The PDK used here is IHP SG13G2 with a modified .lib file: the timing, capacitance and power values were changed, while the .lef, .gds and wire RC files are unchanged. All results below are for the modified .lib, and differ from what the original PDK gives.

<file path="config.mk">
export PLATFORM = ihp-sg13g2
export DESIGN_NAME = ham_15_11_codec_arbiter
export DESIGN_NICKNAME = d
export VERILOG_FILES = /design/src/rtl/ham_15_11_codec_arbiter_pkg.sv /design/src/rtl/ham_15_11_codec.sv /design/src/rtl/ham_15_11_codec_arbiter.sv
export SDC_FILE = /design/constraint.sdc
export NUM_CORES = 1
export LEC_CHECK = 0
export ABC_AREA = 1
export BUFFER_PORTS_ARGS = -buffer_cell sg13g2_buf_4
export CAP_MARGIN = 20
export CORE_MARGIN = 25
export CORE_UTILIZATION = 35
export DETAILED_ROUTE_END_ITERATION = 10
export LIB_FILES = /design/modified/sg13g2_stdcell_typ_1p20V_25C.lib
export PLACE_DENSITY = 0.67
export SLEW_MARGIN = 0
export SYNTH_ARGS = -nofsm -noshare
export SYNTH_HDL_FRONTEND = slang
export SYNTH_HIERARCHICAL = 1
export SYNTH_SLANG_ARGS = --single-unit
</file>
<file path="constraint.sdc">
create_clock -name clk -period 3.6 [get_ports clk]
set_input_delay 0.18 -clock clk [delete_from_list [all_inputs] [get_ports clk]]
set_output_delay 0.18 -clock clk [all_outputs]
set_load 0.05 [all_outputs]
</file>
<file path="src/rtl/ham_15_11_codec_arbiter_pkg.sv">
// Shared constants for the Hamming(15,11) codec arbiter:
// FSM encoding, grant identifiers, parity and syndrome masks.
package ham_15_11_codec_arbiter_pkg;

  localparam logic [1:0] ST_IDLE = 2'd0;
  localparam logic [1:0] ST_CALC = 2'd1;
  localparam logic [1:0] ST_HOLD = 2'd2;

  localparam logic GRANT_ENC = 1'b0;
  localparam logic GRANT_DEC = 1'b1;

  localparam logic OP_ENC = 1'b0;
  localparam logic OP_DEC = 1'b1;

  // data bits feeding p0..p3 (index k = parity bit k)
  localparam logic [3:0][10:0] P_MASK = {
    11'h7F0, 11'h78E, 11'h66D, 11'h55B
  };

  // codeword bits whose 1-based position has bit k set
  localparam logic [3:0][14:0] S_MASK = {
    15'h7F80, 15'h7878, 15'h6666, 15'h5555
  };

endpackage

</file>
<file path="src/rtl/ham_15_11_codec.sv">
// Combinational Hamming(15,11) encoder and single-error
// correcting decoder; syndrome/corr are forced to 0 for encodes.
module ham_15_11_codec
  import ham_15_11_codec_arbiter_pkg::*;
(
  input  logic        op,
  input  logic [10:0] d,
  input  logic [14:0] code,
  output logic [14:0] codeword,
  output logic [10:0] data,
  output logic [3:0]  syn,
  output logic        corr
);

  logic [3:0]  w_p;
  logic [3:0]  w_s;
  logic [14:0] w_flip;
  logic [14:0] w_fixed;

  // parity and syndrome reductions
  always_comb begin
    w_p = '0;
    w_s = '0;
    for (int k = 0; k < 4; k++) begin
      w_p[k] = ^(d & P_MASK[k]);
      w_s[k] = ^(code & S_MASK[k]);
    end
  end

  assign codeword = {d[10:4], w_p[3], d[3:1],
                     w_p[2], d[0], w_p[1], w_p[0]};

  assign w_flip  = (w_s != 4'd0) ?
                   (15'd1 << (w_s - 4'd1)) : 15'd0;
  assign w_fixed = code ^ w_flip;
  assign data    = {w_fixed[14:8], w_fixed[6:4], w_fixed[2]};

  assign syn  = (op == OP_DEC) ? w_s : 4'd0;
  assign corr = (op == OP_DEC) && (w_s != 4'd0);

endmodule

</file>
<file path="src/rtl/ham_15_11_codec_arbiter.sv">
// Round-robin arbiter time-sharing one Hamming(15,11) codec
// between encode and decode requesters, with correction counter.
module ham_15_11_codec_arbiter
  import ham_15_11_codec_arbiter_pkg::*;
#(
  parameter int CNT_W = 16
) (
  input  logic             clk,
  input  logic             rst_n,
  input  logic             enc_valid,
  output logic             enc_ready,
  input  logic [10:0]      enc_data,
  input  logic             dec_valid,
  output logic             dec_ready,
  input  logic [14:0]      dec_code,
  output logic             out_valid,
  input  logic             out_ready,
  output logic [14:0]      out_data,
  output logic             out_is_dec,
  output logic [3:0]       out_syn,
  output logic             out_corr,
  input  logic             clr_cnt,
  output logic [CNT_W-1:0] corr_cnt
);

  logic [1:0]  r_state;
  logic        r_last_grant;
  logic        r_op;
  logic [14:0] r_operand;

  logic        w_idle;
  logic        w_pick_dec;
  logic        w_pick_enc;
  logic        w_accept;
  logic [14:0] w_cw;
  logic [10:0] w_data;
  logic [3:0]  w_syn;
  logic        w_corr;

  assign w_idle     = (r_state == ST_IDLE);
  assign w_pick_dec = dec_valid &&
                      (!enc_valid || r_last_grant == GRANT_ENC);
  assign w_pick_enc = enc_valid && !w_pick_dec;
  assign enc_ready  = w_idle && w_pick_enc;
  assign dec_ready  = w_idle && w_pick_dec;
  assign w_accept   = enc_ready || dec_ready;

  ham_15_11_codec u_codec (
    .op       (r_op),
    .d        (r_operand[10:0]),
    .code     (r_operand),
    .codeword (w_cw),
    .data     (w_data),
    .syn      (w_syn),
    .corr     (w_corr)
  );

  // latch the granted operand and remember who won
  always_ff @(posedge clk or negedge rst_n) begin
    if (!rst_n) begin
      r_op         <= OP_ENC;
      r_operand    <= '0;
      r_last_grant <= GRANT_DEC;
    end else if (w_accept) begin
      r_op         <= w_pick_dec ? OP_DEC : OP_ENC;
      r_operand    <= w_pick_dec ? dec_code
                                 : {4'b0, enc_data};
      r_last_grant <= w_pick_dec ? GRANT_DEC : GRANT_ENC;
    end
  end

  // IDLE -> CALC -> HOLD sequencing and result registers
  always_ff @(posedge clk or negedge rst_n) begin
    if (!rst_n) begin
      r_state    <= ST_IDLE;
      out_valid  <= 1'b0;
      out_data   <= '0;
      out_is_dec <= 1'b0;
      out_syn    <= '0;
      out_corr   <= 1'b0;
    end else begin
      unique case (r_state)
        ST_IDLE: begin
          if (w_accept) r_state <= ST_CALC;
        end
        ST_CALC: begin
          out_data   <= (r_op == OP_DEC) ?
                        {4'b0, w_data} : w_cw;
          out_is_dec <= r_op;
          out_syn    <= w_syn;
          out_corr   <= w_corr;
          out_valid  <= 1'b1;
          r_state    <= ST_HOLD;
        end
        ST_HOLD: begin
          if (out_ready) begin
            out_valid <= 1'b0;
            r_state   <= ST_IDLE;
          end
        end
        default: r_state <= ST_IDLE;
      endcase
    end
  end

  // saturating count of corrected decodes, clear wins
  always_ff @(posedge clk or negedge rst_n) begin
    if (!rst_n) begin
      corr_cnt <= '0;
    end else if (clr_cnt) begin
      corr_cnt <= '0;
    end else if (r_state == ST_CALC && w_corr &&
                 !(&corr_cnt)) begin
      corr_cnt <= corr_cnt + 1'b1;
    end
  end

endmodule

</file>
<file path="ihp-sg13g2_excerpts/config.mk">
# From ihp-sg13g2/config.mk (excerpt)
# A value set with ?= is a default, which the design's own settings replace.
export DONT_USE_CELLS += \
sg13g2_lgcp_1 \
sg13g2_sighold \
sg13g2_slgcp_1 \
sg13g2_dfrbp_2
export CORE_MARGIN ?= 17.5
export PLACE_DENSITY ?= 0.65
export MIN_ROUTING_LAYER    ?= Metal2
export MAX_ROUTING_LAYER    ?= Metal5
</file>
<file path="ihp-sg13g2_excerpts/tech.lef">
# From ihp-sg13g2/lef/sg13g2_tech.lef (excerpt)
LAYER Metal2
  TYPE ROUTING ;
  DIRECTION VERTICAL ;
  PITCH 0.48 ;
  WIDTH 0.20 ;
END Metal2
LAYER Metal3
  TYPE ROUTING ;
  DIRECTION HORIZONTAL ;
  PITCH 0.42 ;
  WIDTH 0.20 ;
END Metal3
LAYER Metal4
  TYPE ROUTING ;
  DIRECTION VERTICAL ;
  PITCH 0.48 ;
  WIDTH 0.20 ;
END Metal4
LAYER Metal5
  TYPE ROUTING ;
  DIRECTION HORIZONTAL ;
  PITCH 0.42 ;
  WIDTH 0.20 ;
END Metal5
# From ihp-sg13g2/lef/sg13g2_stdcell.lef (excerpt)
SITE CoreSite
  CLASS CORE ;
  SIZE 0.48 BY 3.78 ;
END CoreSite
</file>
<file path="ihp-sg13g2_excerpts/setRC.tcl">
# From ihp-sg13g2/setRC.tcl (excerpt)
# Resistance in kohm and capacitance in pF, per um of wire. Final timing uses extracted values instead.
set_layer_rc -layer Metal2 -resistance 2.53519E-03 -capacitance 1.69121E-04
set_layer_rc -layer Metal3 -resistance 1.54329E-03 -capacitance 1.82832E-04
set_layer_rc -layer Metal4 -resistance 6.31424E-04 -capacitance 1.66454E-04
set_layer_rc -layer Metal5 -resistance 6.84051E-04 -capacitance 8.57431E-05
set_wire_rc -signal -resistance 2.07259E-03 -capacitance 1.73072E-04
set_wire_rc -clock -resistance 2.48603E-03 -capacitance 1.44812E-04
</file>
<file path="ihp-sg13g2_excerpts/modified/cells.lib">
/* modified .lib: these are not the original PDK's values */
/* An excerpt, not the whole library; the values are the modified ones that the flow read. It holds,
   for a selection of cell families, the type with the most instances after synthesis of the first
   run. Some cells of the worst setup path after synthesis of the first run are included. Some of
   that path's arcs have their delay table, with only the index points near the path's slews and
   loads. The other tables are samples, cut to their first index points. Everything else is left
   out. */
/* /design/modified/sg13g2_stdcell_typ_1p20V_25C.lib (modified) */
library (sg13g2_stdcell_typ_1p20V_25C) {
  delay_model : table_lookup;
  capacitive_load_unit (1,pf);
  leakage_power_unit : "1pW";
  time_unit : "1ns";
  voltage_unit : "1V";
  nom_voltage : 1.2;
  power_lut_template (POWER_7x7ds1) {
    variable_1 : input_transition_time;
    variable_2 : total_output_net_capacitance;
  }
  lu_table_template (TIMING_DELAY_7x7ds1) {
    variable_1 : input_net_transition;
    variable_2 : total_output_net_capacitance;
  }
  power_lut_template (passive_POWER_7x1ds1) {
    variable_1 : input_transition_time;
  }
  cell (sg13g2_a22oi_1) {
    area : 10.8486;
    cell_leakage_power : 180.525;
    pin (Y) {
      direction : "output";
      function : "!((A1*A2)+(B1*B2))";
      timing () {
        related_pin : "A1";
        timing_sense : negative_unate;
        timing_type : combinational;
        cell_rise (TIMING_DELAY_7x7ds1) {
          index_1 ("0.0186, 0.0966");
          index_2 ("0.001, 0.0234, 0.039");
          values ( \
            "0.0519123, 0.178128, 0.264711", \
            "0.0787469, 0.210102, 0.297043" \
          );
        }
      }
    }
    pin (A1) {
      direction : "input";
      capacitance : 0.00313465;
    }
    pin (A2) {
      direction : "input";
      capacitance : 0.00312665;
    }
    pin (B1) {
      direction : "input";
      capacitance : 0.00306825;
    }
    pin (B2) {
      direction : "input";
      capacitance : 0.00304554;
    }
  }
  cell (sg13g2_and3_1) {
    area : 12.7008;
    cell_leakage_power : 126.129;
    pin (X) {
      direction : "output";
      function : "(A*B*C)";
      timing () {
        related_pin : "A";
        timing_sense : positive_unate;
        timing_type : combinational;
        cell_rise (TIMING_DELAY_7x7ds1) {
          index_1 ("0.0186, 0.0966");
          index_2 ("0.001, 0.0234");
          values ( \
            "0.0611323, 0.112545", \
            "0.082756, 0.134516" \
          );
        }
      }
    }
    pin (A) {
      direction : "input";
      capacitance : 0.00251036;
    }
    pin (B) {
      direction : "input";
      capacitance : 0.00248927;
    }
    pin (C) {
      direction : "input";
      capacitance : 0.00249726;
    }
  }
  cell (sg13g2_buf_1) {
    area : 7.2576;
    cell_leakage_power : 105.904;
    pin (X) {
      direction : "output";
      function : "A";
    }
    pin (A) {
      direction : "input";
      capacitance : 0.00221812;
    }
  }
  cell (sg13g2_buf_4) {
    area : 14.5152;
    pin (X) {
      direction : "output";
      function : "A";
      timing () {
        related_pin : "A";
        timing_sense : positive_unate;
        timing_type : combinational;
        cell_fall (TIMING_DELAY_7x7ds1) {
          index_1 ("0.0186, 0.0966");
          index_2 ("0.001, 0.0936, 0.156");
          values ( \
            "0.040589, 0.0823199, 0.105338", \
            "0.0648993, 0.107286, 0.130406" \
          );
        }
      }
    }
    pin (A) {
      direction : "input";
      capacitance : 0.00362811;
    }
  }
  cell (sg13g2_dfrbpq_1) {
    area : 48.9888;
    cell_leakage_power : 403.308;
    pin (Q) {
      direction : "output";
      function : "IQ";
      timing () {
        related_pin : "CLK";
        timing_sense : non_unate;
        timing_type : rising_edge;
        cell_rise (TIMING_DELAY_7x7ds1) {
          index_1 ("0.0186, 0.0966, 0.174");
          index_2 ("0.039, 0.0648");
          values ( \
            "0.283413, 0.360314", \
            "0.324353, 0.400871", \
            "0.351678, 0.428184" \
          );
        }
      }
    }
    pin (CLK) {
      direction : "input";
      capacitance : 0.00235423;
      internal_power () {
        rise_power (passive_POWER_7x1ds1) {
          index_1 ("0.0186, 0.0966");
          values ( \
            "0.00817463, 0.00788877" \
          );
        }
      }
    }
    pin (D) {
      direction : "input";
      capacitance : 0.00120668;
    }
    pin (RESET_B) {
      direction : "input";
      capacitance : 0.00432366;
    }
    ff (IQ,IQN) {
      clear : "RESET_B'";
      clocked_on : "CLK";
      next_state : "D";
    }
  }
  cell (sg13g2_inv_1) {
    area : 5.4432;
    cell_leakage_power : 67.4134;
    pin (Y) {
      direction : "output";
      function : "!(A)";
    }
    pin (A) {
      direction : "input";
      capacitance : 0.00266673;
    }
  }
  cell (sg13g2_inv_2) {
    area : 7.2576;
    pin (Y) {
      direction : "output";
      function : "!(A)";
      timing () {
        related_pin : "A";
        timing_sense : negative_unate;
        timing_type : combinational;
        cell_fall (TIMING_DELAY_7x7ds1) {
          index_1 ("0.0186, 0.0966, 0.174");
          index_2 ("0.001, 0.0468");
          values ( \
            "0.0138422, 0.0573335", \
            "0.0273745, 0.0937992", \
            "0.0343698, 0.120952" \
          );
        }
      }
    }
    pin (A) {
      direction : "input";
      capacitance : 0.00527764;
    }
  }
  cell (sg13g2_mux2_1) {
    area : 18.144;
    cell_leakage_power : 174.901;
    pin (X) {
      direction : "output";
      function : "(!S*A0)+(S*A1)";
      timing () {
        related_pin : "A0";
        timing_sense : positive_unate;
        timing_type : combinational;
        cell_rise (TIMING_DELAY_7x7ds1) {
          index_1 ("0.0186, 0.0966");
          index_2 ("0.001, 0.0234, 0.039");
          values ( \
            "0.087094, 0.164946, 0.213881", \
            "0.126244, 0.204463, 0.253504" \
          );
        }
      }
    }
    pin (A0) {
      direction : "input";
      capacitance : 0.00214102;
    }
    pin (A1) {
      direction : "input";
      capacitance : 0.00222115;
    }
    pin (S) {
      direction : "input";
      capacitance : 0.00388874;
    }
  }
  cell (sg13g2_nand2_1) {
    area : 7.2576;
    cell_leakage_power : 68.2463;
    pin (Y) {
      direction : "output";
      function : "!(A*B)";
    }
    pin (A) {
      direction : "input";
      capacitance : 0.00265506;
    }
    pin (B) {
      direction : "input";
      capacitance : 0.00273987;
    }
  }
  cell (sg13g2_nand2_2) {
    area : 10.8864;
    pin (Y) {
      direction : "output";
      function : "!(A*B)";
      timing () {
        related_pin : "A";
        timing_sense : negative_unate;
        timing_type : combinational;
        cell_fall (TIMING_DELAY_7x7ds1) {
          index_1 ("0.0186, 0.0966, 0.174");
          index_2 ("0.001, 0.0468");
          values ( \
            "0.0322004, 0.149045", \
            "0.0564505, 0.197067", \
            "0.0701329, 0.238778" \
          );
        }
      }
    }
    pin (A) {
      direction : "input";
      capacitance : 0.00514429;
    }
    pin (B) {
      direction : "input";
      capacitance : 0.00525608;
    }
  }
  cell (sg13g2_nor2_1) {
    area : 7.2576;
    cell_leakage_power : 69.6557;
    pin (Y) {
      direction : "output";
      function : "!(A+B)";
      timing () {
        related_pin : "A";
        timing_sense : negative_unate;
        timing_type : combinational;
        cell_rise (TIMING_DELAY_7x7ds1) {
          index_1 ("0.0186, 0.0966");
          index_2 ("0.001, 0.0234, 0.039");
          values ( \
            "0.0457232, 0.18848, 0.286339", \
            "0.0715156, 0.222404, 0.320592" \
          );
        }
      }
    }
    pin (A) {
      direction : "input";
      capacitance : 0.00243254;
    }
    pin (B) {
      direction : "input";
      capacitance : 0.00233525;
    }
  }
  cell (sg13g2_o21ai_1) {
    area : 9.072;
    cell_leakage_power : 79.7832;
    pin (Y) {
      direction : "output";
      function : "!((A1+A2)*B1)";
      timing () {
        related_pin : "A2";
        timing_sense : negative_unate;
        timing_type : combinational;
        cell_rise (TIMING_DELAY_7x7ds1) {
          index_1 ("0.0186, 0.0966");
          index_2 ("0.001, 0.0234");
          values ( \
            "0.0380145, 0.140637", \
            "0.0571333, 0.163795" \
          );
        }
      }
      internal_power () {
        related_pin : "B1";
        rise_power (POWER_7x7ds1) {
          index_1 ("0.0186, 0.0966");
          index_2 ("0.001, 0.0234");
          values ( \
            "0.0019678, 0.00256453", \
            "0.00178959, 0.00229028" \
          );
        }
      }
    }
    pin (A1) {
      direction : "input";
      capacitance : 0.00340527;
    }
    pin (A2) {
      direction : "input";
      capacitance : 0.00337401;
    }
    pin (B1) {
      direction : "input";
      capacitance : 0.00324173;
    }
  }
  cell (sg13g2_xnor2_1) {
    area : 14.5152;
    cell_leakage_power : 122.703;
    pin (Y) {
      direction : "output";
      function : "!(A^B)";
      timing () {
        related_pin : "A";
        timing_sense : non_unate;
        timing_type : combinational;
        cell_rise (TIMING_DELAY_7x7ds1) {
          index_1 ("0.0186, 0.0966, 0.174");
          index_2 ("0.001, 0.0234");
          values ( \
            "0.0446048, 0.15286", \
            "0.067189, 0.179238", \
            "0.0812187, 0.202021" \
          );
        }
      }
      internal_power () {
        related_pin : "B";
        rise_power (POWER_7x7ds1) {
          index_1 ("0.0186, 0.0966");
          index_2 ("0.001, 0.0234");
          values ( \
            "0.00882967, 0.00879298", \
            "0.00845539, 0.00863038" \
          );
        }
      }
    }
    pin (A) {
      direction : "input";
      capacitance : 0.0037666;
    }
    pin (B) {
      direction : "input";
      capacitance : 0.00340917;
    }
  }
}
</file>
The following results are with the modified .lib, not the original.
# Use of the excerpt's cells after synthesis of the first run
[synth_cell_usage]
columns = ["cell_type", "n", "area_um2"]
rows = [
  ["inv_1", 77, 419.1],
  ["o21ai_1", 67, 607.8],
  ["dfrbpq_1", 57, 2792.4],
  ["xnor2_1", 48, 696.7],
  ["nor2_1", 30, 217.7],
  ["nand2_1", 26, 188.7],
  ["buf_1", 23, 166.9],
  ["a22oi_1", 21, 227.8],
  ["and3_1", 12, 152.4],
  ["mux2_1", 4, 72.6],
  ["buf_4", 1, 14.5],
  ["nand2_2", 1, 10.9],
  ["inv_2", 1, 7.3],
  ["other types (9)", 41, 457.2],
  ["all cells", 409, 6032.1],
]

# Cell delays on the worst setup path before layout of the first run
# OpenSTA, ideal clock, no wires.
[synth_path_start]
path_kind = "register to register"
launch_clock_arrival_ns = 0.0000
[synth_arcs]
columns = ["cell_type", "pins", "edges", "input_transition_ns", "fanout", "load_cap_pF", "arc_delay_ns", "t_out_ns"]
rows = [
  ["dfrbpq_1", "CLK -> Q", "rise -> rise", 0.0000, 4, 0.0588, 0.3328, 0.3328],
  ["and3_2", "B -> X", "rise -> rise", 0.2622, 4, 0.0112, 0.1517, 0.4845],
  ["and3_2", "A -> X", "rise -> rise", 0.0387, 4, 0.0112, 0.0957, 0.5802],
  ["and3_2", "A -> X", "rise -> rise", 0.0373, 4, 0.0112, 0.0953, 0.6755],
  ["and3_2", "A -> X", "rise -> rise", 0.0373, 4, 0.0112, 0.0953, 0.7708],
  ["and3_2", "A -> X", "rise -> rise", 0.0373, 4, 0.0112, 0.0953, 0.8661],
  ["and3_2", "A -> X", "rise -> rise", 0.0373, 4, 0.0110, 0.0950, 0.9611],
  ["and3_1", "A -> X", "rise -> rise", 0.0371, 3, 0.0108, 0.0888, 1.0499],
  ["inv_2", "A -> Y", "rise -> fall", 0.0451, 2, 0.0055, 0.0234, 1.0734],
  ["o21ai_1", "A2 -> Y", "fall -> rise", 0.0154, 2, 0.0086, 0.0722, 1.1456],
  ["nand2_2", "A -> Y", "rise -> fall", 0.0793, 5, 0.0162, 0.0960, 1.2416],
  ["buf_4", "A -> X", "fall -> fall", 0.0797, 10, 0.0318, 0.0737, 1.3154],
  ["o21ai_1", "A2 -> Y", "fall -> rise", 0.0263, 1, 0.0012, 0.0408, 1.3562],
]
[synth_capture]
t_arrival_ns = 1.3562
required_time_ns = 3.4716
slack_ns = 2.1154

The following results are with the modified .lib, not the original.
==> summary.md, run 1 <==
| Metric | Value |
|---|---|
| Final non-filler cell total | `504` |
| Initial antenna violation count | `0` |
| Final wirelength | `12600 um` |
| Metal2 wire length | `6340 um` |
| # Taps | `0` |
| CP required | `3670 ps` |
| Post-route cell area | `7510 um2` |
| RSZ-0062 raised after global routing | `false` |
| Ratio of cells with drive above 1 in the final layout | `20.4%` |
| Clk root buf | `buf_4` |
| Worst Tran Pin Value | `298 ps` |
| Iter 0 DRT Violations | `90` |
| Pre-CTS setup slack | `1980 ps` |
| Die width | `181 um` |
| Max-slew violations | `0` |
| Seq cells post-synth | `57` |
| Worst setup EP type | `flip-flop` |
| Headroom to the max-slew limit | `88.1%` |
| Worst Setup Slack, final | `1970 ps` |
| Critical-path maximum fanout | `8` |
| Pin count of the biggest net entering global routing | `17` |
| Wirelength per Cell | `25.0 um` |
| Tcrit/Tclk final | `45.2%` |
| DR WL Metal4 | `108 um` |
| Clock sink count | `57` |
| Post-CTS setup buffers | `0` |
| Final setup violating endpoints | `0` |
| Yosys top cell area share | `46.3%` |
| Mapped Nets | `441` |
| FP Rows | `34` |
| Total core area | `16800 um2` |
| Failing checks | `fanout limit` |
| Crit path DAT | `1690 ps` |
| Vias per cell | `5.61` |
| Yosys cell types | `22` |
| Post-Syn Area | `6030 um2` |
| Worst-path clk slew | `20 ps` |
| CP max stage cell | `dfrbpq_1` |
| Sequential share of the synthesized area | `46.3%` |
| TritonCTS clock tree | `built` |
| Area grow syn2layout | `24.5%` |
| Crit-path cells | `xor2_1, xnor2_1, xor2_1, nor2_1, and2_1, a21oi_1, inv_1, nor2_1, inv_1, a21oi_1, buf_1, o21ai_1, o21ai_1` |
| Port bufs | `71` |
| Fill cell count | `1037` |
| Max Cap Violations | `0` |
| Cts repair resizes | `0` |
| First-pass GRT wire length | `19700 um` |
| Die area | `32900 um2` |
| Layout Nets | `531` |
| Placed Instance Area | `7050 um2` |
| Setup TNS | `0 ps` |
| Setup CP Type | `flip-flop to flip-flop` |
| Clock Tree Buf Depth | `2` |
| Post-Place Cells | `480` |
| Leakage power | `763 nW` |
| Hold Fails Final Rpt | `0` |
| Dominant cells by area after synthesis | `dfrbpq_1 (46%), xnor2_1 (12%), o21ai_1 (10%)` |
| Worst-Skew Late Latency | `200 ps` |
| Layout Skew | `3.20 ps` |
| Total track usage | `5.30%` |
| Overflow after GRT | `0` |
| Htree depth | `4` |
| Number of global-route vias before repair | `3020` |
| Worst setup SP type | `flip-flop` |
| Routability cong. | `0.529` |
| Max-fanout violation count | `1` |
| Hold Crit Class | `primary input to flip-flop` |
| Synth warn | `4` |
| Status | `finished, violations left` |
| Num ports | `72` |
| TritonCTS buffer count | `17` |
| Synth area leader | `dfrbpq_1` |
| Pwr Density | `454 nW/um2` |
| Metal3 wire len | `6130 um` |
| Drt drc | `0` |
| Post-Synthesis Cells | `409` |
| Pre-Repair DR Iteration Count | `4` |
| Via Count | `2826` |
| Die Span Y | `181 um` |
| Starting Density | `36.0%` |
| Peak supply drop | `8.57 mV` |
| Max Fclk | `615 MHz` |
| Min Tclk post-route | `1630 ps` |
| Post-DP HPWL | `10200 um` |
| Syn Area/Cell | `14.8 um2` |
| Critical path's largest stage delay | `310 ps` |
| Antenna diode count | `0` |
| CTS Hold Bufs | `0` |
| ANT nets after route | `0` |
==> cells in the final DEF, fill, tap and decap left out <==
master    netlist  layout
inv_1          77      77
buf_4           1      72
o21ai_1        67      67
dfrbpq_1       57      57
xnor2_1        48      48
nor2_1         30      30
nand2_1        26      26
buf_1          23      25
a22oi_1        21      21
a21oi_1        16      16
buf_8           0      16
and3_1         12      12
xor2_1         11      11
buf_2           1       7
and3_2          6       6
mux2_1          4       4
nand3_1         2       2
and2_1          2       2
nor2b_1         1       1
inv_2           1       1
nand2_2         1       1
a21o_1          1       1
nand2b_1        1       1
==> critical path, delay by kind of cell, from the launching register on <==
kind	cells	cell delay (ps)
AOI/OAI and AO/OA	4	360
xor gates and xnor gates	3	350
buffers and inverters	3	240
DFF	1	310
and+or+nand+nor	3	230
==> path summary, 6_finish.rpt <==
check                              startpoint           end  slack (ps)  depth (start not counted)
worst max-delay path            r_operand[10]  corr_cnt[11]        1970                         13
worst min-delay path                out_ready    r_state[1]          90                          2
worst max register to register  r_operand[10]  corr_cnt[11]        1970                         13
worst min register to register   out_data[14]  out_data[14]         290                          2
max in group asynchronous               rst_n   out_data[1]        2920                          5
min in group asynchronous               rst_n     out_valid         150                          1
==> Yosys cell counts, drive strengths merged <==
cell    count
inv        78
o21ai      67
dfrbpq     57
xnor2      48
nor2       30
nand2      27
buf        25
a22oi      21
and3       18
a21oi      16
xor2       11
mux2        4
and2        2
nand3       2
a21o        1
nand2b      1
nor2b       1
==> metrics by stage <==
stage          utilization, %  power [W]  hold WS [ps]
3_3_place_gp             42.0    0.00296           288
5_1_grt                  44.8    0.00367          72.6
2_1_floorplan               -    0.00250           246
6_report                 44.8    0.00341          91.9
4_1_cts                  44.8    0.00343          85.3
3_5_place_dp             42.0    0.00298           292
==> cell type report <==
cell class	instances	area (um2)	share of cell area, %
Clock buffer	24	455	6.06
Inverter	78	426	5.68
Multi-Input combinational cell	249	2620	34.9
Sequential cell	57	2790	37.2
Timing Repair Buffer	96	1210	16.1
==> logic make-up after synthesis <==
kind of cell	after synthesis	synth area share, %
AOI/OAI and AO/OA	105	16.5
DFF	57	46.3
xor gates and xnor gates	59	14.2
muxes	4	1.20
buffers and inverters	103	10.2
and+or+nand+nor	81	11.6
==> routing by layer <==
metal | up-vias | global-route usage, % | share of wire (%)
Metal1 | 1526 | - | -
Metal2 | 1267 | 12.4 | 50
Metal3 | 33 | 9.14 | 49
Metal4 | 0 | 0 | 0.86
Metal5 | - | 0 | 0
==> state kept, by name, indices dropped and copies added, names as in the netlist <==
name,flops
corr_cnt,16
out_data,15
r_operand,15
out_syn,4
r_state,2
out_corr,1
out_is_dec,1
out_valid,1
r_last_grant,1
r_op,1
==> where the power goes <==
part	internal, W	switching [W]	total (W)
Combinational	0.000847	0.00110	0.00195
Sequential	0.000883	0.000142	0.00102
Clock	0.000265	0.000173	0.000439
Note: power is estimated with default switching activity, not from simulation.
==> inputs of run 2 (changes only) <==
==> constraint.sdc (replaced) <==
create_clock -name clk -period 1.64 [get_ports clk]
set_input_delay 0.082 -clock clk [delete_from_list [all_inputs] [get_ports clk]]
set_output_delay 0.082 -clock clk [all_outputs]
set_load 0.05 [all_outputs]
The following results are with the modified .lib, not the original.
==> run 2 against run 1 <==
The run still ends with fanout limit unresolved. Hold slack worse by 71 ps. Combinational power is 130% higher. Largest power group unchanged. Sequential power is 110% higher. Routed wire length is 2.3% higher. Fmax is 9.4% higher. First-iteration DRC count is 90% higher.
==> summary.md, run 2 (synthesis results as in run 1) <==
| Metric | Value |
|---|---|
| Total core area | `16800 um2 (unchanged)` |
| Ratio of cells with drive above 1 in the final layout | `20.1% (-0.36 points)` |
| Worst-Skew Late Latency | `200 ps (about the same)` |
| CP max stage cell | `dfrbpq_1` |
| Clk root buf | `buf_4` |
| Initial antenna violation count | `0 (unchanged)` |
| Crit path DAT | `1550 ps (-140 ps)` |
| Peak supply drop | `9.42 mV (+9.9%)` |
| Finished Core Util | `45.7% (+0.95 points)` |
| Max-slew violations | `0 (unchanged)` |
| Starting Density | `36.0% (unchanged)` |
| Most frequent cells in the layout | `inv_1 (77), buf_4 (72), o21ai_1 (67)` |
| FP Rows | `34 (unchanged)` |
| Clk pwr share | `12.8% (about the same)` |
| Setup CP Type | `flip-flop to flip-flop` |
| Drt drc | `0 (unchanged)` |
| Area grow syn2layout | `27.1%` |
| Max Cap Violations | `0 (unchanged)` |
| Top Registers | `corr_cnt x16, out_data x15, r_operand x15` |
| First-pass GRT wire length | `20400 um (+3.6%)` |
| Delay-heaviest family, CP | `simple AND/OR/NAND/NOR gates` |
| Critical path's largest stage delay | `230 ps (-80 ps)` |
| Iter 0 DRT Violations | `171 (+90%)` |
| CP required | `1710 ps (-1960 ps)` |
| Part of the power in registers | `28.4% (-1.6 points)` |
| Fill cell count | `993 (-4.2%)` |
| Worst Tran Pin Value | `216 ps (-81.7 ps)` |
| Comb pwr share | `58.8% (+1.7 points)` |
| Pin count of the biggest net entering global routing | `17 (unchanged)` |
| TritonCTS clock tree | `built` |
| Worst-path clk slew | `20 ps (about the same)` |
| # Taps | `0 (unchanged)` |
| Port bufs | `71 (unchanged)` |
| Vias per cell | `5.71 (+1.9%)` |
| Htree depth | `4 (unchanged)` |
| Worst setup EP type | `flip-flop` |
| Die width | `181 um (unchanged)` |
| Pre-Repair DR Iteration Count | `4 (unchanged)` |
| Switching Power | `0.00317 W (+120%)` |
| Commonest non-fill, non-tap cell in the layout | `inv_1` |
| Overflow after GRT | `0 (unchanged)` |
| RSZ-0062 raised after global routing | `false` |
| Critical-path maximum fanout | `8 (unchanged)` |
| Via Count | `2988 (+5.7%)` |
| Min Tclk post-route | `1490 ps (-140 ps)` |
| Clock sink count | `57 (unchanged)` |
| Total track usage | `5.48% (+0.18 points)` |
| Number of global-route vias before repair | `3103 (+2.7%)` |
| Status | `finished, violations left` |
| TritonCTS buffer count | `17 (unchanged)` |
| Final setup violating endpoints | `0 (unchanged)` |
| Die area | `32900 um2 (unchanged)` |
| Num ports | `72 (unchanged)` |
| Final wirelength | `12900 um (+2.3%)` |
| Headroom to the max-slew limit | `91.4% (+3.3 points)` |
| Hold Crit Class | `primary input to flip-flop` |
| Die Span Y | `181 um (unchanged)` |
| Sw Ratio | `41.6% (+0.044 points)` |
| Tcrit/Tclk final | `90.7% (+46 points)` |
| Number of flip-flops in the largest register | `16 (unchanged)` |
| Max Fclk | `672 MHz (+9.4%)` |
| Biggest register | `corr_cnt` |
| Layout Skew | `5.01 ps (+1.82 ps)` |
| Pwr Density | `995 nW/um2 (+120%)` |
| Worst setup SP type | `flip-flop` |
| Failing checks | `fanout limit` |
| Antenna diode count | `0 (unchanged)` |
| Leakage power | `763 nW (about the same)` |
| Wirelength per Cell | `24.6 um (-1.4%)` |
| Clock Tree Buf Depth | `2 (unchanged)` |
| Top cell by count, worst path | `and3_2` |
| ANT nets after route | `0 (unchanged)` |
| Max-fanout violation count | `1 (unchanged)` |
| Setup TNS | `0 ps (unchanged)` |
| Power Internal | `0.00446 W (+120%)` |
| Hold Fails Final Rpt | `0 (unchanged)` |
| Crit-path cells | `and3_2, and3_2, and3_2, and3_2, and3_2, and3_2, and3_1, inv_2, o21ai_1, nand2_2, buf_1, o21ai_1` |
| WP buf/inv | `2 (-1)` |
| Post-DP HPWL | `10300 um (+1.7%)` |
| Layout Nets | `550 (+3.6%)` |
| Routability cong. | `0.531 (+0.34%)` |
## run 2: cell count changes in the layout (fill, tap and decap cells not counted)
cell and change:
dlygate4sd3_1 +2, buf_1 +15, buf_2 +2
## run 2: stage by stage
step	setup slack, ps	cell area [um2]	hold WS [ps]	std cells	total power (W)
6_report	153	7670	21.2	523	0.00763
5_1_grt	14.6	7670	1.95	523	0.00825
4_1_cts	65.9	7640	11.8	520	0.00768
3_5_place_dp	97.2	7170	211	495	0.00667
3_3_place_gp	193	7170	195	495	0.00662
2_1_floorplan	155	6030	148	409	0.00550
## run 2: per-layer routing
layer,vias to the layer above,global-route usage (%),routed length (um)
Metal3,72,9.09,6140
Metal2,1347,13.3,6420
Metal5,-,0,0
Metal4,0,0,312
Metal1,1569,-,-
## run 2: cell type report
class	count	area (um2)	area share, %
sequential	57	2790	36.4
multi-input combinational	249	2620	34.2
timing repair buffer	115	1370	17.9
inverter	78	426	5.56
clock buffer	24	455	5.94
## run 2: tightest hold or removal path, stage by stage
cell     delay (ps)
buf_4            40
nand2_1          40
o21ai_1          20
## run 2: timing repair
action                                  CTS  global route
endpoints found under the hold margin     1             1
resized for setup                         0             1
endpoints found under the setup margin    0             8
hold buffers                              1             1
setup buffers                             0             2
## run 2: power groups by stage
stage / Clock (W) / Sequential, W / Combinational (W)
after floorplan: 0 / 0.00258 / 0.00292
after global placement: 0 / 0.00216 / 0.00446
after detailed placement: 0 / 0.00217 / 0.00449
after CTS: 0.00100 / 0.00217 / 0.00451
after global routing: 0.00106 / 0.00222 / 0.00497
final: 0.000978 / 0.00217 / 0.00449
## run 2: final timing paths
| check | cells after the start | end | startpoint | slack (ps) |
|---|---|---|---|---|
| setup / recovery | 12 | corr_cnt[6] | corr_cnt[2] | 150 |
| hold / removal | 3 | r_operand[14] | dec_code[14] | 20 |
| setup reg to reg | 12 | corr_cnt[6] | corr_cnt[2] | 150 |
| hold reg to reg | 2 | out_data[14] | out_data[14] | 300 |
| max in group asynchronous | 5 | out_data[0] | rst_n | 1140 |
| min in group asynchronous | 1 | out_valid | rst_n | 50 |
==> inputs of run 3 (changes only) <==
--- a/config.mk
+++ b/config.mk
@@ -11,10 +11,10 @@
 export CORE_MARGIN = 25
 export CORE_UTILIZATION = 35
 export DETAILED_ROUTE_END_ITERATION = 10
+export GPL_TIMING_DRIVEN = 1
 export LIB_FILES = /design/modified/sg13g2_stdcell_typ_1p20V_25C.lib
 export PLACE_DENSITY = 0.67
 export SLEW_MARGIN = 0
 export SYNTH_ARGS = -nofsm -noshare
 export SYNTH_HDL_FRONTEND = slang
-export SYNTH_HIERARCHICAL = 1
 export SYNTH_SLANG_ARGS = --single-unit
The following results are with the modified .lib, not the original.
==> run 3 against run 2 <==
The flow still finishes with violations (fanout limit). Non-clock buffer count fell by 11. Cell count shrank 4.0%. Cell area down 4.1%. Critical path depth down 3. Total power decreased by 8.8%. Global-route usage about the same. Largest cell class unchanged.
==> summary.md, run 3 <==
| Metric | Value |
|---|---|
| Post-route cell area | `7360 um2 (-4.1%)` |
| TritonCTS clock tree | `built` |
| Critical path's largest stage delay | `240 ps (about the same)` |
| Hold Fails Final Rpt | `0 (unchanged)` |
| Sw Ratio | `43.5% (+1.9 points)` |
| Fill cell count | `971 (-2.2%)` |
| Status | `finished, violations left` |
| # Taps | `0 (unchanged)` |
| Multi-input gate area | `2570 um2 (-2.2%)` |
| Antenna diode count | `0 (unchanged)` |
| Setup CP Type | `flip-flop to flip-flop` |
| Failing checks | `fanout limit` |
| Clock sink count | `57 (unchanged)` |
| Commonest non-fill, non-tap cell in the layout | `o21ai_1` |
| CP max stage cell | `dfrbpq_1` |
| RSZ-0062 raised after global routing | `false` |
| Count leader, synth | `o21ai_1` |
| Setup TNS | `0 ps (unchanged)` |
| Headroom to the max-slew limit | `91.1% (-0.25 points)` |
| Post-Syn Area | `5730 um2 (-5.0%)` |
| Total core area | `15900 um2 (-5.4%)` |
| Placed Instance Area | `6880 um2 (-4.0%)` |
| Iter 0 DRT Violations | `99 (-42%)` |
| Critical-path maximum fanout | `6 (-2)` |
| FP Rows | `33 (-2.9%)` |
| Yosys cell types | `24 (+9.1%)` |
| FF-to-FF Start | `r_operand[6]` |
| Most frequent cells in the layout | `o21ai_1 (95), buf_4 (72), dfrbpq_1 (56)` |
| WP buf/inv | `0 (-2)` |
| Reg2reg end | `out_data[3]` |
| Number of flip-flops in the largest register | `16 (unchanged)` |
| Layout Nets | `529 (-3.8%)` |
| First-pass GRT wire length | `19200 um (-5.8%)` |
| Total track usage | `5.47% (-0.012 points)` |
| Min Tclk post-route | `1440 ps (-43.8 ps)` |
| Switching Power | `0.00303 W (-4.7%)` |
| Post-DP HPWL | `9870 um (-4.5%)` |
| Pwr Density | `946 nW/um2 (-5.0%)` |
| Crit-path cells | `xnor2_1, xnor2_1, xnor2_1, xnor2_1, nor2_1, a21o_1, nand3_1, a21oi_1, a21o_1` |
| Seq cells post-synth | `57 (unchanged)` |
| Hold Crit Class | `primary input to flip-flop` |
| Number of global-route vias before repair | `2987 (-3.7%)` |
| Area grow syn2layout | `28.4%` |
| Synth area leader | `dfrbpq_1` |
| ANT nets after route | `0 (unchanged)` |
| CP required | `1710 ps (about the same)` |
| FF/Latch Area | `2790 um2 (about the same)` |
| Dominant cells by area after synthesis | `dfrbpq_1 (49%), o21ai_1 (15%), xnor2_1 (6.8%)` |
| TritonCTS buffer count | `17 (unchanged)` |
| Drt drc | `0 (unchanged)` |
| Clock Tree Buf Depth | `2 (unchanged)` |
| Via Count | `2859 (-4.3%)` |
| Sequential share of the synthesized area | `48.7% (+2.4 points)` |
| Max-slew violations | `0 (unchanged)` |
| Delay-heaviest family, CP | `XOR/XNOR gates` |
| Worst Tran Pin Value | `223 ps (+6.31 ps)` |
| Routability cong. | `0.542 (+2.1%)` |
| Overflow after GRT | `0 (unchanged)` |
| Syn Area/Cell | `14.8 um2 (+0.15%)` |
| Max-fanout violation count | `1 (unchanged)` |
| Top_reg_cell synth | `dfrbpq_1` |
| Port bufs | `71 (unchanged)` |
| Die width | `178 um (-1.8%)` |
| Final setup violating endpoints | `0 (unchanged)` |
| Ratio of cells with drive above 1 in the final layout | `21.1% (+1.0 points)` |
| Comb pwr share | `54.5% (-4.3 points)` |
| Htree depth | `4 (unchanged)` |
| Hold Crit Depth | `3 (unchanged)` |
| Wirelength per Cell | `24.6 um (-0.19%)` |
| Final wirelength | `12300 um (-4.2%)` |
| Mapped Nets | `420 (-4.8%)` |
| Hold path startpoint | `dec_code[12]` |
| Hold Path End | `r_operand[12]` |
| Pre-CTS setup slack | `88.5 ps (-8.75 ps)` |
| Yosys top cell area share | `48.7% (+2.4 points)` |
| Pre-Repair DR Iteration Count | `4 (unchanged)` |
| Synth warn | `1 (-3)` |
| Post-Synthesis Cells | `388 (-5.1%)` |
| Pin count of the biggest net entering global routing | `17 (unchanged)` |
| Num ports | `72 (unchanged)` |
| R2R depth | `9 (-3)` |
| Worst-Skew Late Latency | `200 ps (about the same)` |
| Top cells by count, synth | `o21ai_1 (95), dfrbpq_1 (57), inv_1 (47)` |
| Die Span Y | `178 um (-1.8%)` |
| Initial antenna violation count | `0 (unchanged)` |
| Max Cap Violations | `0 (unchanged)` |
| Power Internal | `0.00393 W (-12%)` |
| Biggest register | `corr_cnt` |
| Max Fclk | `693 MHz (+3.0%)` |
| Worst setup SP type | `flip-flop` |
| Worst Setup Slack, final | `196 ps (+43.8 ps)` |
| Top cell by count, worst path | `xnor2_1` |
| Layout Skew | `4.56 ps (-0.452 ps)` |
| Leakage power | `702 nW (-7.9%)` |
| Tcrit/Tclk final | `88.0% (-2.7 points)` |
| Clk root buf | `buf_4` |
| Worst setup EP type | `flip-flop` |
| Crit path DAT | `1520 ps (-30 ps)` |
| Part of the power in registers | `31.5% (+3.1 points)` |
| R2r setup slk | `200 ps (+40 ps)` |
| Starting Density | `36.1% (+0.17 points)` |
| Die area | `31700 um2 (-3.6%)` |
| Worst-path clk slew | `20 ps (about the same)` |
| Clk pwr share | `14.0% (+1.2 points)` |
| Top Registers | `corr_cnt x16, out_data x15, r_operand x15` |
| Vias per cell | `5.70 (-0.31%)` |
| Peak supply drop | `44.0 mV (+370%)` |
run 3: metal layers:
metal   global-route usage [%]  up-vias  routed length, um
Metal2                    12.6     1294               6160
Metal1                       -     1533                  -
Metal5                       0        -                  0
Metal3                    9.55       32               6040
Metal4                       0        0                131
run 3: layout make-up:
class	count	area share, %
sequential	57	38.0
multi-input combinational	269	34.9
timing repair buffer	104	17.4
clock buffer	24	6.19
inverter	48	3.58
run 3: cells by family (layout without fill, tap and decap cells):
kind of cell / after synthesis / count (layout) / synth area share, %
DFF: 57 / 57 / 48.7
AOI/OAI and AO/OA: 120 / 120 / 19.5
xor gates and xnor gates: 37 / 37 / 9.37
buffers and inverters: 62 / 176 / 6.52
and+or+nand+nor: 112 / 112 / 15.9
run 3: timing repair:
action                                  4_1_cts  5_1_grt
hold endpoints to repair                      1        0
resized for setup                             0        1
setup buffers                                 0        1
hold buffers                                  1        0
endpoints found under the setup margin        0        8
run 3: power groups by stage:
stage	clock network, W	registers [W]	logic, W
after floorplan	0	0.00253	0.00242
after global placement	0	0.00219	0.00371
after detailed placement	0	0.00221	0.00377
after CTS	0.00101	0.00220	0.00379
after global routing	0.00107	0.00225	0.00422
final	0.000976	0.00219	0.00379
run 3: how the worst max path moves through the flow:
stage	endpoint	slack [ps]	cells after the start	from
after floorplan	corr_cnt[11]	160	12	corr_cnt[1]
after global placement	corr_cnt[10]	160	12	r_operand[2]
after detailed placement	corr_cnt[9]	90	12	r_operand[2]
after CTS	corr_cnt[9]	80	12	r_operand[2]
after global routing	corr_cnt[11]	40	12	r_operand[10]
final	out_data[3]	200	9	r_operand[6]
run 3: stage by stage:
stage | instances | util [%] | power (W) | hold WS [ps]
2_1_floorplan | 388 | - | 0.00495 | 148
3_3_place_gp | 476 | 43.3 | 0.00590 | 204
3_5_place_dp | 476 | 43.3 | 0.00597 | 199
4_1_cts | 501 | 46.3 | 0.00699 | 8.99
5_1_grt | 502 | 46.4 | 0.00754 | 0.690
6_report | 502 | 46.4 | 0.00696 | 18.2
run 3: worst reg2reg max path: stages, from the launching register on:
cell and delay [ps]:
dfrbpq_1 240, xnor2_1 140, xnor2_1 110, xnor2_1 90, xnor2_1 110, nor2_1 210
a21o_1 160, nand3_1 100, a21oi_1 90, a21o_1 80
